<file path="src/rtl/nco_io_pkg.sv">
// Shared constants and sample-pair type for the NCO-to-terminal word path.
// Fixed chunking geometry: a 12-bit word leaves as six 2-bit chunks.
package nco_io_pkg;

  localparam int CHUNK_W = 2;
  localparam int NCHUNK  = 6;
  localparam int WORD_W  = 12;

  typedef struct packed {
    logic              is;
    logic [WORD_W-1:0] y;
    logic [WORD_W-1:0] x;
  } samp_t;

  typedef enum logic {
    ST_IDLE  = 1'b0,
    ST_SHIFT = 1'b1
  } xfer_state_t;

endpackage

</file>
<file path="src/rtl/nco_sync_fifo.sv">
// Single-clock FIFO with head-of-queue read data and an occupancy count.
// Push is ignored when full and pop is ignored when empty.
module nco_sync_fifo #(
  parameter int WIDTH = 25,
  parameter int DEPTH = 4
) (
  input  logic                     clk,
  input  logic                     rst,
  input  logic                     push,
  input  logic                     pop,
  input  logic [WIDTH-1:0]         wdata,
  output logic [WIDTH-1:0]         rdata,
  output logic                     full,
  output logic                     empty,
  output logic [$clog2(DEPTH):0]   count
);

  localparam int AW = $clog2(DEPTH);

  logic [WIDTH-1:0] mem [DEPTH];
  logic [AW-1:0]    wr_ptr;
  logic [AW-1:0]    rd_ptr;
  logic             do_push;
  logic             do_pop;

  assign full    = (count == (AW+1)'(DEPTH));
  assign empty   = (count == '0);
  assign do_push = push & ~full;
  assign do_pop  = pop & ~empty;
  assign rdata   = mem[rd_ptr];

  // DEPTH is a power of two, so the pointers wrap by plain overflow.
  always_ff @(posedge clk) begin
    if (rst) begin
      wr_ptr <= '0;
      rd_ptr <= '0;
      count  <= '0;
    end else begin
      if (do_push) wr_ptr <= wr_ptr + AW'(1);
      if (do_pop)  rd_ptr <= rd_ptr + AW'(1);
      case ({do_push, do_pop})
        2'b10:   count <= count + (AW+1)'(1);
        2'b01:   count <= count - (AW+1)'(1);
        default: count <= count;
      endcase
    end
  end

  always_ff @(posedge clk) begin
    if (do_push) mem[wr_ptr] <= wdata;
  end

endmodule

</file>
<file path="src/rtl/nco_word_serializer.sv">
// Buffers X/Y NCO sample pairs and, on each Rdy pulse, streams one pair to the
// output terminal as six 2-bit chunks, LSB first, with a held sign flag.
//
// state    | meaning
// ST_IDLE  | no transfer; Rdy starts a load (pop or reload of last pair)
// ST_SHIFT | chunks 0..5 on Xout/Yout; Rdy here is a protocol error
module nco_word_serializer
  import nco_io_pkg::*;
#(
  parameter int FIFO_DEPTH = 4
) (
  input  logic                          clk,
  input  logic                          rst,
  input  logic                          samp_vld,
  input  logic [WORD_W-1:0]             samp_x,
  input  logic [WORD_W-1:0]             samp_y,
  input  logic                          samp_is,
  output logic                          samp_rdy,
  input  logic                          Rdy,
  output logic [CHUNK_W-1:0]            Xout,
  output logic [CHUNK_W-1:0]            Yout,
  output logic                          ISout,
  output logic                          busy,
  output logic                          underrun,
  output logic                          proto_err,
  output logic [$clog2(FIFO_DEPTH):0]   fifo_cnt
);

  xfer_state_t       state;
  xfer_state_t       state_nxt;
  logic [2:0]        cnt;
  logic [WORD_W-1:0] shx;
  logic [WORD_W-1:0] shy;
  logic [WORD_W-1:0] last_x;
  logic [WORD_W-1:0] last_y;
  logic              last_is;

  samp_t             head;
  samp_t             in_samp;
  logic              fifo_full;
  logic              fifo_empty;
  logic              load;
  logic              last_chunk;

  assign in_samp = '{is: samp_is, y: samp_y, x: samp_x};

  nco_sync_fifo #(
    .WIDTH ($bits(samp_t)),
    .DEPTH (FIFO_DEPTH)
  ) u_fifo (
    .clk   (clk),
    .rst   (rst),
    .push  (samp_vld & samp_rdy),
    .pop   (load & ~fifo_empty),
    .wdata (in_samp),
    .rdata (head),
    .full  (fifo_full),
    .empty (fifo_empty),
    .count (fifo_cnt)
  );

  assign samp_rdy   = ~fifo_full;
  assign busy       = (state == ST_SHIFT);
  assign load       = (state == ST_IDLE) & Rdy;
  assign last_chunk = (state == ST_SHIFT) & (cnt == 3'(NCHUNK-1));
  assign Xout       = shx[CHUNK_W-1:0];
  assign Yout       = shy[CHUNK_W-1:0];

  always_ff @(posedge clk) begin
    if (rst) state <= ST_IDLE;
    else     state <= state_nxt;
  end

  always_comb begin
    state_nxt = state;
    case (state)
      ST_IDLE:  if (Rdy)        state_nxt = ST_SHIFT;
      ST_SHIFT: if (last_chunk) state_nxt = ST_IDLE;
      default:                  state_nxt = ST_IDLE;
    endcase
  end

  always_ff @(posedge clk) begin
    if (rst) begin
      cnt       <= '0;
      shx       <= '0;
      shy       <= '0;
      ISout     <= 1'b0;
      last_x    <= '0;
      last_y    <= '0;
      last_is   <= 1'b0;
      underrun  <= 1'b0;
      proto_err <= 1'b0;
    end else begin
      if (load) begin
        cnt <= '0;
        if (!fifo_empty) begin
          shx     <= head.x;
          shy     <= head.y;
          ISout   <= head.is;
          last_x  <= head.x;
          last_y  <= head.y;
          last_is <= head.is;
        end else begin
          // Starved: repeat the previous pair so the terminal still sees a valid word.
          shx      <= last_x;
          shy      <= last_y;
          ISout    <= last_is;
          underrun <= 1'b1;
        end
      end else if (state == ST_SHIFT) begin
        if (last_chunk) begin
          cnt <= '0;
          shx <= '0;
          shy <= '0;
        end else begin
          cnt <= cnt + 3'd1;
          shx <= shx >> CHUNK_W;
          shy <= shy >> CHUNK_W;
        end
      end
      if (Rdy && state == ST_SHIFT) proto_err <= 1'b1;
    end
  end

endmodule
</file>
<file path="config.mk">
export PLATFORM = asap7
export DESIGN_NAME = nco_word_serializer
export DESIGN_NICKNAME = d
export VERILOG_FILES = /design/src/rtl/nco_io_pkg.sv /design/src/rtl/nco_sync_fifo.sv /design/src/rtl/nco_word_serializer.sv
export SDC_FILE = /design/constraint.sdc
export NUM_CORES = 1
export LEC_CHECK = 0
export ABC_AREA = 1
export ABC_CLOCK_PERIOD_IN_PS = 188
export BUFFER_PORTS_ARGS = -buffer_cell BUFx3_ASAP7_75t_R
export CAP_MARGIN = 20
export CORE_ASPECT_RATIO = 1.25
export CORE_MARGIN = 1.2
export CORE_UTILIZATION = 40
export CORNER = BC
export DETAILED_ROUTE_END_ITERATION = 7
export GPL_ROUTABILITY_DRIVEN = 1
export SYNTH_ARGS = -nofsm -noshare
export SYNTH_HDL_FRONTEND = slang
export SYNTH_SLANG_ARGS = --single-unit
</file>
<file path="constraint.sdc">
# times in ps, capacitances in fF
create_clock -name clk -period 188 [get_ports clk]
set_clock_uncertainty 5 [all_clocks]
set_input_delay 37.6 -clock clk [delete_from_list [all_inputs] [get_ports clk]]
set_output_delay 37.6 -clock clk [all_outputs]
set_load 0.5 [all_outputs]
</file>
Word-level counts from Yosys, hierarchy flattened
Memory sizes are Yosys's and may differ from the RTL's. A register that Yosys moved wholly into a read port is not among the register bits.
Cells that the tools add are included.
{"block": "op_classes", "n_reduce_logical": 7, "add_sub_neg": 5, "n_eq_ne": 4, "n_bitwise": 9, "n_mux": 17}
{"cell": "$mux 12", "n": 6}
{"cell": "$mux 10", "n": 2}
{"cell": "$add 3x1->3 const B", "n": 2}
{"cell": "$and 1x1->1", "n": 6}
{"cell": "$eq 3x3->1 const B", "n": 2}
{"cell": "$pmux 3 s2", "n": 1}
{"cell": "$add 2x1->2 const B", "n": 2}
{"cell": "$mux 1", "n": 4}
{"cell": "$mux 2", "n": 2}
{"cell": "$reduce_and 2->1", "n": 2}
{"cell": "$reduce_bool 2->1", "n": 2}
{"cell": "$logic_not 3->1", "n": 1}
{"cell": "$mux 3", "n": 1}
{"cell": "$not 1->1", "n": 3}
{"cell": "$sub 3x1->3 const B", "n": 1}
{"cell": "$eq 2x1->1 const B", "n": 1}
{"cell": "$eq 2x2->1 const B", "n": 1}
{"cell": "$pmux 1 s2", "n": 1}
{"cell": "$reduce_or 2->1", "n": 1}
{"cell": "$logic_and 1x1->1", "n": 1}
{"block": "totals", "out_inout_bits": 12, "regBits": 62, "input_bits": 29, "ram_bits": 100, "word_cells": 55, "n_memories": 1}
{"memory": "u_fifo.mem", "words": 4, "word_bits": 25, "rd": 1, "rd_ports_with_merged_regs": 1, "write_ports": 1, "line": "nco_sync_fifo.sv:20", "text": "logic [WIDTH-1:0] mem [DEPTH];"}

Logic depth before layout (Yosys ltp)
Gate-level depths: netlist of the first run.
{"block": "depth", "depth_word": 6, "depth_mapped": 8, "mapped_depth_nobuf": 6}

Hierarchy
A second synthesis of the first run with hierarchy kept.
{"block": "unflattened", "hier_cells": 895, "area_unflattened_um2": 115.240}
{"mod": "nco_sync_fifo", "area_per_inst_um2": 73.658, "cells_per_inst": 555, "seq_area_each_um2": 31.784, "n_inst": 1}
{"mod": "nco_word_serializer", "area_per_inst_um2": 41.582, "cells_per_inst": 340, "seq_area_each_um2": 16.038, "n_inst": 1}

Worst setup path after synthesis of the first run
OpenSTA, ideal clock, no wires.
{"block": "synth_path", "path_type": "reg-to-reg", "start": "register u_fifo.count[0]", "end": "register u_fifo.wr_ptr[1]", "setup_time_ps": 15.2, "path_stages_with_launch": 7, "path_slack_ps": -10.3, "t_arrival_ps": 178.0, "period_less_slack_ps": 198.3, "path_buffers": 1, "required_time_ps": 167.8, "path_cell_list": "DFFHQNx1 -> NAND2x2 -> OAI21x1 -> NOR2x2 -> NAND2x2 -> BUFx6f -> AND3x2"}
{"block": "synth_between", "elab_chain_cells": 4}
{"element": "start, declared", "line": "nco_sync_fifo.sv:15", "text": "output logic [$clog2(DEPTH):0] count"}
{"element": "start signal, assigned", "line": "nco_sync_fifo.sv:42", "text": "2'b10: count <= count + (AW+1)'(1);"}
{"element": "start signal, assigned", "line": "nco_sync_fifo.sv:43", "text": "2'b01: count <= count - (AW+1)'(1);"}
{"element": "start signal, assigned", "line": "nco_sync_fifo.sv:44", "text": "default: count <= count;"}
{"element": "$eq 3x3->1 (*)", "line": "nco_sync_fifo.sv:26", "text": "assign full = (count == (AW+1)'(DEPTH));"}
{"element": "$not 1->1 (*)", "line": "nco_sync_fifo.sv:28, nco_word_serializer.sv:62"}
{"element": "$and 1x1->1", "line": "nco_word_serializer.sv:53", "text": ".push (samp_vld & samp_rdy),"}
{"element": "$and 1x1->1 (*)", "line": "nco_sync_fifo.sv:28", "text": "assign do_push = push & ~full;"}
{"element": "end signal, assigned", "line": "nco_sync_fifo.sv:39", "text": "if (do_push) wr_ptr <= wr_ptr + AW'(1);"}
{"element": "end, declared", "line": "nco_sync_fifo.sv:21", "text": "logic [AW-1:0] wr_ptr;"}
Every way passes the cells marked *; elsewhere a longest branch is shown, timed or not.
A chain may end at the register's enable or synchronous reset.

Final worst setup path of the first run
{"block": "layout_path", "start": "register u_fifo.count[2]", "end": "output samp_rdy"}
{"block": "layout_between", "elab_chain_cells": 2}
{"element": "$eq 3x3->1", "line": "nco_sync_fifo.sv:26"}
{"element": "$not 1->1", "line": "nco_word_serializer.sv:62", "text": "assign samp_rdy = ~fifo_full;"}
{"element": "end, declared", "line": "nco_word_serializer.sv:18", "text": "output logic samp_rdy,"}
Every way passes these cells.

==> results.md, run 1 <==
- M3 WL: 1140 µm
- Largest net degree at the start of global routing: 32
- Tightest Pin Transition: 71.9 ps
- Most common cell after layout, fill and taps aside: DFFHQNx1
- Wire length on M4: 99 µm
- Tightest Hold Check Type: in -> reg
- Mapped cell area: 112 µm²
- Antenna cells: 0
- Mean post-synth cell area: 0.132 µm²
- Status: complete, but fails checks
- Final critical-path share of the clock period: 1.07
- YS warnings: 1
- Highest clock rate: 4990 MHz
- Sequential area share after synthesis: 0.428
- Clock power share: 0.278
- Top Metal Used: M5
- Worst Path Required: 145 ps
- Sw frac: 0.289
- Initial Util: 0.409
- Fin. max-slew vios: 0
- GRT Util Overall: 0.0695
- Post-synthesis register bit count: 164
- Most frequent cells in the layout: DFFHQNx1, OA21x2, AOI21x1
- Clock buffer depth: 2
- Port bufs: 40
- Via/cell ratio: 6.52
- DR vias: 7,557
- H-tree depth: 4
- Row cnt: 68
- CP arrival: 158 ps
- DRC viols: 0
- Violated checks: setup timing
- Post-DP HPWL: 1390 µm
- Cell variety after synth: 22
- Root buffer cell: BUFx4
- Die W: 17.4 µm
- Tmin final: 201 ps
- Worst R2R Setup Slack: -9 ps
- First-pass DRT Iterations: 4
- Nets: 1,039
- Switch Pwr: 0.00126 W
- Peak supply drop: 9050 µV
- Synth-to-Final Area Change: 24.3%
- Slowest-stage cell, CP: DFFHQNx1
- Flop pwr share: 0.455
- Reg clk slew, reported paths: 14 ps
- Antenna Nets Post-Route: 0
- CP startpoint kind: register
- Layout cell share with drive strength beyond 1: 0.434
- Int Pwr: 0.00310 W
- Placement Setup Slack: -1.15 ps
- CTS sink cnt: 164
- Setup TNS: -462 ps
- First-pass GRT wire length: 3320 µm
- CTS tree: built
- 1st-iter DRT viols: 86
- Setup WS post-layout: -12.5 ps
- P per Cell Area: 31,400 mW/mm²
- Logic gate share of total power: 0.267
- Final hold vios: 0
- Number of global-route vias before repair: 6,645
- Mapped Cells: 850
- Crit-path cells: BUFx3 > INVx3 > BUFx6f > NAND2x2 > BUFx3
- Max-cap viol count: 0
- Skew-Pair Late Insertion Delay: 64 ps
- Worst slew margin: 0.775
- Worst path max stage delay: 41 ps
- Die area: 366 µm²
- Post-Route WL: 2300 µm
- Critical path endpoint category: output pin
- Setup CP Type: reg -> out
- Post-DR wirelength/cell: 1.99 µm
- Die span in y: 21.1 µm
- Num CTS Buffers: 17
- Fill count: 1,473
- Crit-path max FO: 3
- Most frequent CP cell: BUFx3
- RSZ-0062 raised after global routing: yes
- LEAKAGE: 97.6 nW
- Endpoints failing setup: 84
- M2 WL: 1020 µm
- Mapped Nets: 879
- Routability Congestion: 0.527
- Core Region: 274 µm²
- Io pins: 41
- Gr ovfl total: 0
- Final hold slack: 3.92 ps
timing repair:
action,in CTS,in global routing
setup endpoints to repair,5,136
gates resized for setup,12,107
endpoints found under the hold margin,106,0
pin swaps,1,20
cloned,0,22
setup buffers,10,31
hold buffers,52,0
registers in the layout, summed over array words and instances, names as in the netlist, named ones only:
register	flops
u_fifo.wr_ptr	2
underrun	1
last_x	12
u_fifo.count	3
last_is	1
cnt	3
shy	12
last_y	12
shx	12
busy	1
u_fifo.mem	100
u_fifo.rd_ptr	2
proto_err	1
cell usage after synthesis:
library cell,instances,share of area
NOR3x1,1,0.0014
BUFx2,40,0.026
AND3x2,1,0.00091
AO21x1,32,0.025
AND3x1,5,0.0039
BUFx6f,5,0.0065
INVx1,69,0.027
NAND2x1,117,0.092
BUFx4f,5,0.0052
INVx2,1,0.00052
NOR2x1,65,0.051
XOR2x2,2,0.0029
AOI21x1,122,0.13
OAI21x1,30,0.031
BUFx3,10,0.0078
OA211x2,1,0.0010
OR2x2,22,0.017
NOR2x2,2,0.0026
AND2x2,4,0.0031
DFFHQNx1,164,0.43
NAND2x2,3,0.0039
OA21x2,149,0.14
critical path, delay by kind of cell, from the launching register on:
family | cells | cell delay, ps
AND/OR/NAND/NOR | 1 | 6
flip-flops | 1 | 41
buffers and inverters | 4 | 47
metal layers:
metal / track usage / vias to the layer above
M5: 0.0190 / 0
M3: 0.132 / 192
M1: - / 3093
M4: 0.0167 / 38
M2: 0.172 / 4234
M7: 0 / -
M6: 0 / 0
area by class of cell:
class,instances,area (µm²),area share
clock buffer,24,4.46,0.0321
clock inverter,8,0.758,0.00546
sequential,164,47.8,0.344
inverter,70,3.18,0.0229
timing repair buffer,201,21.5,0.155
multi-input combinational,556,57.2,0.412
tap,136,3.97,0.0285
power groups by stage:
stage,logic (W),clock network (W),registers (W)
final,0.00116,0.00121,0.00198
after global routing,0.00121,0.00126,0.00200
after CTS,0.00105,0.00123,0.00198
after detailed placement,0.000999,0,0.00202
after global placement,0.000995,0,0.00202
after floorplan,0.000879,0,0.00200
per-stage QoR:
step	total power [W]	cell area, µm²	util	cells
after floorplan	0.00288	112	-	850
after global placement	0.00301	119	0.436	1013
after detailed placement	0.00302	119	0.436	1013
after CTS	0.00425	130	0.473	1107
after global routing	0.00448	139	0.508	1159
final	0.00436	139	0.508	1159
logic make-up after synthesis:
| kind of cell | after synthesis | share of synthesized area |
|---|---|---|
| flops | 164 | 0.428 |
| xor+xnor | 2 | 0.00287 |
| buf+inv | 130 | 0.0732 |
| simple gates | 220 | 0.176 |
| compound gates | 334 | 0.321 |
final timing paths:
| path | startpoint | end | depth (start not counted) |
|---|---|---|---|
| worst min register to register | underrun$_SDFFE_PP0P_ | underrun$_SDFFE_PP0P_ | 1 |
| worst max register to register | u_fifo.count[0]$_SDFFE_PP0P_ | u_fifo.mem[1][2]$_DFFE_PP_ | 9 |
| worst min-delay path | rst | last_y[0]$_SDFFE_PP0P_ | 3 |
| worst max-delay path | u_fifo.count[2]$_SDFFE_PP0P_ | samp_rdy | 5 |
Power figures use the tool's default switching activity.
==> run 2, diff against run 1 <==
--- a/config.mk
+++ b/config.mk
@@ -10,7 +10,7 @@
 export BUFFER_PORTS_ARGS = -buffer_cell BUFx3_ASAP7_75t_R
 export CAP_MARGIN = 20
 export CORE_ASPECT_RATIO = 1.25
-export CORE_MARGIN = 1.2
+export CORE_MARGIN = 1.5
 export CORE_UTILIZATION = 40
 export CORNER = BC
 export DETAILED_ROUTE_END_ITERATION = 7
==> run 2 against run 1 <==
Net effect:
- the flow still finishes with violations (setup timing)
- non-clock buffer count is 22 lower
- core utilization is essentially flat
- total power rose by 2.5%
- via count about the same
==> results.md, run 2 (synthesis results as in run 1) <==
- Status: complete, but fails checks
- Violated checks: setup timing
- Initial Util: 0.409
- Worst R2R Setup Slack: -15 ps
- Root buffer cell: BUFx4
- Setup WS post-layout: -15.9 ps
- Crit-path cells: BUFx3 > INVx3 > BUFx6f > NAND2x2 > BUFx3
- Antenna cells: 0
- CTS sink cnt: 164
- DR vias: 7,561
- Critical path endpoint category: output pin
- Flop pwr share: 0.450
- DRC viols: 0
- Tot Pwr: 0.00447 W
- CP Capture Point: samp_rdy
- Die span in y: 21.7 µm
- Row cnt: 68
- RSZ-0062 raised after global routing: yes
- Clock buffer depth: 2
- CP startpoint kind: register
- Max reg flops: 100
- Final critical-path share of the clock period: 1.08
- 1st-iter DRT viols: 119
- H-tree depth: 4
- Core Region: 274 µm²
- Die W: 18.0 µm
- Slowest-stage cell, CP: DFFHQNx1
- Synth-to-Final Area Change: 24.4%
- Switch Pwr: 0.00134 W
- Tmin final: 204 ps
- Largest net degree at the start of global routing: 53
- Sw frac: 0.300
- P per Cell Area: 32,100 mW/mm²
- Clock power share: 0.288
- Setup TNS: -716 ps
- CTS tree: built
- Setup CP Type: reg -> out
- CP arrival: 161 ps
- LEAKAGE: 94.5 nW
- Skew-Pair Late Insertion Delay: 64 ps
- Max-cap viol count: 0
- Logic gate share of total power: 0.262
- Non-Filler Instances: 1,137
- Crit-path max FO: 5
- Fin. max-slew vios: 0
- Gr ovfl total: 0
- Register name with the most flops: u_fifo.mem
- Final hold vios: 0
- Io pins: 41
- Worst slew margin: 0.769
- Post-Route WL: 2310 µm
- First-pass GRT wire length: 3480 µm
- Endpoints failing setup: 109
- Most frequent cells in the layout: DFFHQNx1, OA21x2, AOI21x1
- First-pass DRT Iterations: 4
- Worst Path Required: 145 ps
- Reg clk slew, reported paths: 13 ps
- Peak supply drop: 9370 µV
- Num CTS Buffers: 17
- Reg2Reg Depth: 9
- Port bufs: 40
- Fill count: 1,437
- Number of global-route vias before repair: 6,826
- Die area: 389 µm²
- Via/cell ratio: 6.65
- Layout cell share with drive strength beyond 1: 0.459
- Tightest Pin Transition: 74.0 ps
- GRT Util Overall: 0.0683
- Most common cell after layout, fill and taps aside: DFFHQNx1
- Inst Count DP: 1,012
- Post-DR wirelength/cell: 2.03 µm
- Highest clock rate: 4900 MHz
- CP startpoint: u_fifo.count[2]$_SDFFE_PP0P_
- Worst path max stage delay: 41 ps
- Antenna Nets Post-Route: 0
- Crit Reg-Reg Startpoint: u_fifo.count[0]$_SDFFE_PP0P_
- Most frequent CP cell: BUFx3
- Tightest Hold Check Type: in -> reg
- Post-DP HPWL: 1430 µm
- Nets: 1,017
- R2r endpoint: u_fifo.mem[2][4]$_DFFE_PP_
- Routability Congestion: 0.523
- Int Pwr: 0.00313 W
-- run 2: timing repair --
| action | in CTS | in global routing |
|---|---|---|
| setup buffers | 9 | 17 |
| endpoints found under the hold margin | 104 | 0 |
| pin swaps | 4 | 15 |
| hold buffers | 52 | 0 |
| gates cloned | 3 | 12 |
| endpoints found under the setup margin | 24 | 101 |
| gates resized for setup | 22 | 97 |
-- run 2: power by group through the flow --
stage          Clock [W]  Combinational [W]  Sequential [W]
2_1_floorplan          0           0.000879         0.00200
3_3_place_gp           0            0.00100         0.00202
3_5_place_dp           0            0.00101         0.00202
4_1_cts          0.00130            0.00106         0.00198
5_1_grt          0.00134            0.00122         0.00203
6_report         0.00129            0.00117         0.00201
-- run 2: critical path: cells and delay by family (launching register included) --
family / cells / cell delay [ps]
buf+inv: 4 / 49
flops: 1 / 41
simple gates: 1 / 7
-- run 2: worst min-delay path by stage --
| stage | depth (start not counted) | startpoint | to | slack (ps) |
|---|---|---|---|---|
| 4_1_cts | 3 | rst | last_x[10]$_SDFFE_PP0P_ | 2 |
| 2_1_floorplan | 1 | underrun$_SDFFE_PP0P_ | underrun$_SDFFE_PP0P_ | 30 |
| 3_3_place_gp | 1 | underrun$_SDFFE_PP0P_ | underrun$_SDFFE_PP0P_ | 31 |
| 5_1_grt | 3 | rst | last_x[10]$_SDFFE_PP0P_ | 3 |
| 3_5_place_dp | 1 | underrun$_SDFFE_PP0P_ | underrun$_SDFFE_PP0P_ | 32 |
| 6_report | 3 | rst | last_x[6]$_SDFFE_PP0P_ | 5 |
-- run 2: layout make-up --
class | count | area, µm² | area share
Multi-Input combinational cell | 556 | 59.3 | 0.426
Sequential cell | 164 | 47.8 | 0.344
Timing Repair Buffer | 179 | 18.6 | 0.134
Clock inverter | 12 | 1.94 | 0.0139
Inverter | 70 | 3.16 | 0.0227
Tap cell | 136 | 3.97 | 0.0285
Clock buffer | 20 | 4.27 | 0.0307
-- run 2: metal layers --
| layer | wire length (µm) | global-route usage | vias up |
|---|---|---|---|
| M3 | 1150 | 0.134 | 221 |
| M2 | 1010 | 0.165 | 4254 |
| M6 | 0 | 0 | 0 |
| M7 | 0 | 0 | - |
| M4 | 97 | 0.0144 | 37 |
| M1 | - | - | 3049 |
| M5 | 46 | 0.0189 | 0 |
-- run 2: stage by stage --
stage / hold slack, ps / area [µm²] / setup slack (ps) / utilization
detailed placement: 31.8 / 120 / -4.16 / 0.439
CTS: 2.20 / 132 / -19.8 / 0.481
floorplan: 30.4 / 112 / -9.66 / -
global route: 3.41 / 139 / -23.8 / 0.508
global placement: 31.1 / 120 / -3.66 / 0.439
finish: 5.45 / 139 / -15.9 / 0.508
==> run 3, diff against run 2 <==
--- a/config.mk
+++ b/config.mk
@@ -17,4 +17,6 @@
 export GPL_ROUTABILITY_DRIVEN = 1
 export SYNTH_ARGS = -nofsm -noshare
 export SYNTH_HDL_FRONTEND = slang
+export SYNTH_HIERARCHICAL = 1
+export SYNTH_MINIMUM_KEEP_SIZE = 0
 export SYNTH_SLANG_ARGS = --single-unit
==> run 3 against run 2 <==
Net effect:
- the flow still finishes with violations (setup timing)
- total power up 14%
- core utilization down 1.9 points
- first-iteration DRC count rose by 52%
- die area up 2.6%
- area after synthesis rose by 3.1%
- wire length is 3.3% higher
- critical path type is now reg -> reg
- highest routed layer unchanged
==> results.md, run 3 <==
- Status: complete, but fails checks
- Violated checks: setup timing
- Number of buffers and inverters on the critical path: 4
- Crit Reg-Reg Startpoint: u_fifo/count[0]$_SDFFE_PP0P_
- Port bufs: 40
- Mapped Nets: 924
- Number of global-route vias before repair: 7,266
- Via/cell ratio: 6.70
- Post-DP HPWL: 1540 µm
- Worst R2R Setup Slack: -30 ps
- Num CTS Buffers: 17
- DRC viols: 0
- Wire length on M4: 112 µm
- M2 WL: 961 µm
- Mean post-synth cell area: 0.129 µm²
- Final critical-path share of the clock period: 1.16
- Final hold vios: 0
- Layout cell share with drive strength beyond 1: 0.302
- Crit-path max FO: 9
- H-tree depth: 4
- Gr ovfl total: 0
- Most frequent cells in the layout: AO21x1, DFFHQNx1, OAI21x1
- Highest clock rate: 4580 MHz
- First-pass DRT Iterations: 4
- Crit-path cells: AND2x4 > NAND2x1 > INVx1 > INVx1 > AND2x2 > INVx2 > AOI21x1 > AND2x4 > NAND2x2 > BUFx6f > OAI21x1
- Cell taking the most area after synthesis: DFFHQNx1
- Die span in y: 22.0 µm
- CP startpoint kind: register
- Mapped Cells: 895
- Root buffer cell: BUFx4
- P per Cell Area: 37,000 mW/mm²
- Setup WS post-layout: -30.4 ps
- Worst slew margin: 0.785
- Setup TNS: -2985 ps
- Initial Util: 0.409
- R2r endpoint: u_fifo/mem[0][24]$_DFFE_PP_
- Tightest Hold Check Type: in -> reg
- Routability Congestion: 0.531
- Die W: 18.2 µm
- Primary FF master, synth: DFFHQNx1
- Hold depth: 4
- GRT Util Overall: 0.0726
- Critical path endpoint category: register
- Core Region: 282 µm²
- Skew-Pair Late Insertion Delay: 64 ps
- Reg clk slew, reported paths: 13 ps
- CTS sink cnt: 164
- Post-DR wirelength/cell: 2.04 µm
- Final hold slack: 3.50 ps
- Setup CP Type: reg -> reg
- LEAKAGE: 88.0 nW
- RSZ-0062 raised after global routing: yes
- Sequential area share after synthesis: 0.415
- 1st-iter DRT viols: 181
- Post-synthesis register bit count: 164
- Antenna cells: 0
- M3 WL: 1250 µm
- CP arrival: 265 ps
- Max-cap viol count: 0
- Worst Path Required: 234 ps
- Synth top cells by count: AO21x1, DFFHQNx1, OAI21x1
- Top-count cell post-synth: AO21x1
- Endpoints failing setup: 151
- Mapped cell area: 115 µm²
- Tmin final: 218 ps
- Tightest Pin Transition: 68.6 ps
- Largest net degree at the start of global routing: 53
- Row cnt: 69
- Worst path max stage delay: 40 ps
- Synth-to-Final Area Change: 19.7%
- CP top delay family: simple AND/OR/NAND/NOR gates
- Io pins: 41
- DR vias: 7,842
- Yosys top cell area share: 0.415
- Antenna Nets Post-Route: 0
- CTS tree: built
- Clock buffer depth: 2
- Fin. max-slew vios: 0
- Hold EP: u_fifo/mem[0][18]$_DFFE_PP_
- Asr flop ratio synth: 0
- First-pass GRT wire length: 3690 µm
- Post-Route WL: 2380 µm
- Cell variety after synth: 26
- Die area: 400 µm²
- Slowest-stage cell, CP: DFFHQNx1
- Fill count: 1,413
- Hold Path Origin: samp_y[6]
- Reg2Reg Depth: 11
- Register name with the most flops: u_fifo/mem
- Nets: 1,049
- Max reg flops: 100
- Most common cell after layout, fill and taps aside: AO21x1
- Dominant cells by area after synthesis: DFFHQNx1, AO21x1, OAI21x1
- YS warnings: 33
- Peak supply drop: 9270 µV
==> run 3: cell count changes after synthesis, sizes merged, moves of 2 or more <==
cell,before,now
AO21,32,226
OA21,149,33
OAI21,30,112
AOI21,122,58
NAND2,120,74
NOR2,67,26
AND2,4,29
OR2,22,0
INV,70,90
BUF,60,70
AND4,0,4
AND3,6,4
==> run 3: area by class of cell <==
| class | count | area (µm²) | area share |
|---|---|---|---|
| Clock buffer | 20 | 4.36 | 0.0316 |
| Clock inverter | 11 | 1.09 | 0.00793 |
| Inverter | 90 | 4.32 | 0.0313 |
| Multi-Input combinational cell | 571 | 57.7 | 0.418 |
| Sequential cell | 164 | 47.8 | 0.347 |
| Tap cell | 138 | 4.02 | 0.0292 |
| Timing Repair Buffer | 176 | 18.6 | 0.135 |
==> run 3: timing repair <==
item / in CTS / in global routing
endpoints found under the setup margin: 162 / 163
cloned: 8 / 3
setup buffers: 19 / 9
gates resized for setup: 47 / 38
pin swaps: 98 / 50
hold buffers: 32 / 7
hold endpoints to repair: 106 / 20
==> run 3: kinds of logic after synthesis <==
kind of cell	Yosys count	share of synthesized area
AOI/OAI and AO/OA	430	0.374
xor gates and xnor gates	2	0.00278
buffers and inverters	160	0.0960
DFF	164	0.415
and+or+nand+nor	139	0.112
==> run 3: where the power goes <==
| part | total (W) | internal, W | switching (W) |
|---|---|---|---|
| combinational | 0.00169 | 0.000836 | 0.000851 |
| sequential | 0.00215 | 0.00196 | 0.000195 |
| clock | 0.00127 | 0.000699 | 0.000568 |
| total | 0.00511 | 0.00349 | 0.00161 |
==> run 3: worst max path at each step <==
stage                                  from                            end  slack (ps)  cells past startpoint
2_1_floorplan  u_fifo/count[0]$_SDFFE_PP0P_   u_fifo/count[2]$_SDFFE_PP0P_         -30                     10
3_3_place_gp   u_fifo/count[0]$_SDFFE_PP0P_  u_fifo/wr_ptr[1]$_SDFFE_PP0P_         -28                     11
3_5_place_dp   u_fifo/count[0]$_SDFFE_PP0P_  u_fifo/wr_ptr[1]$_SDFFE_PP0P_         -30                     11
4_1_cts        u_fifo/count[1]$_SDFFE_PP0P_  u_fifo/wr_ptr[1]$_SDFFE_PP0P_         -24                     11
5_1_grt        u_fifo/count[0]$_SDFFE_PP0P_    u_fifo/mem[0][24]$_DFFE_PP_         -37                     11
6_report       u_fifo/count[0]$_SDFFE_PP0P_    u_fifo/mem[0][24]$_DFFE_PP_         -30                     11
==> run 3: through the flow <==
step / util / power, W / cells / setup WS, ps / instance area, µm²
finish: 0.490 / 0.00511 / 1170 / -30.4 / 138
global route: 0.490 / 0.00526 / 1170 / -36.5 / 138
CTS: 0.480 / 0.00501 / 1155 / -24.5 / 135
detailed placement: 0.437 / 0.00365 / 1066 / -29.5 / 123
global placement: 0.437 / 0.00365 / 1066 / -27.9 / 123
floorplan: - / 0.00346 / 895 / -29.6 / 115
==> run 3: worst reg2reg max path: cells and delay by family, from the launching register on <==
| kind | cells | stage delay, ps |
|---|---|---|
| AOI/OAI and AO/OA | 2 | 39 |
| buffers and inverters | 4 | 41 |
| and+or+nand+nor | 5 | 82 |
| DFF | 1 | 40 |
==> run 3: per-layer routing <==
| metal | share of wire | track usage | vias to the layer above |
|---|---|---|---|
| M1 | - | - | 3231 |
| M2 | 0.40 | 0.164 | 4303 |
| M3 | 0.52 | 0.152 | 260 |
| M4 | 0.047 | 0.0166 | 48 |
| M5 | 0.024 | 0.0181 | 0 |
| M6 | 0 | 0 | 0 |
| M7 | 0 | 0 | - |
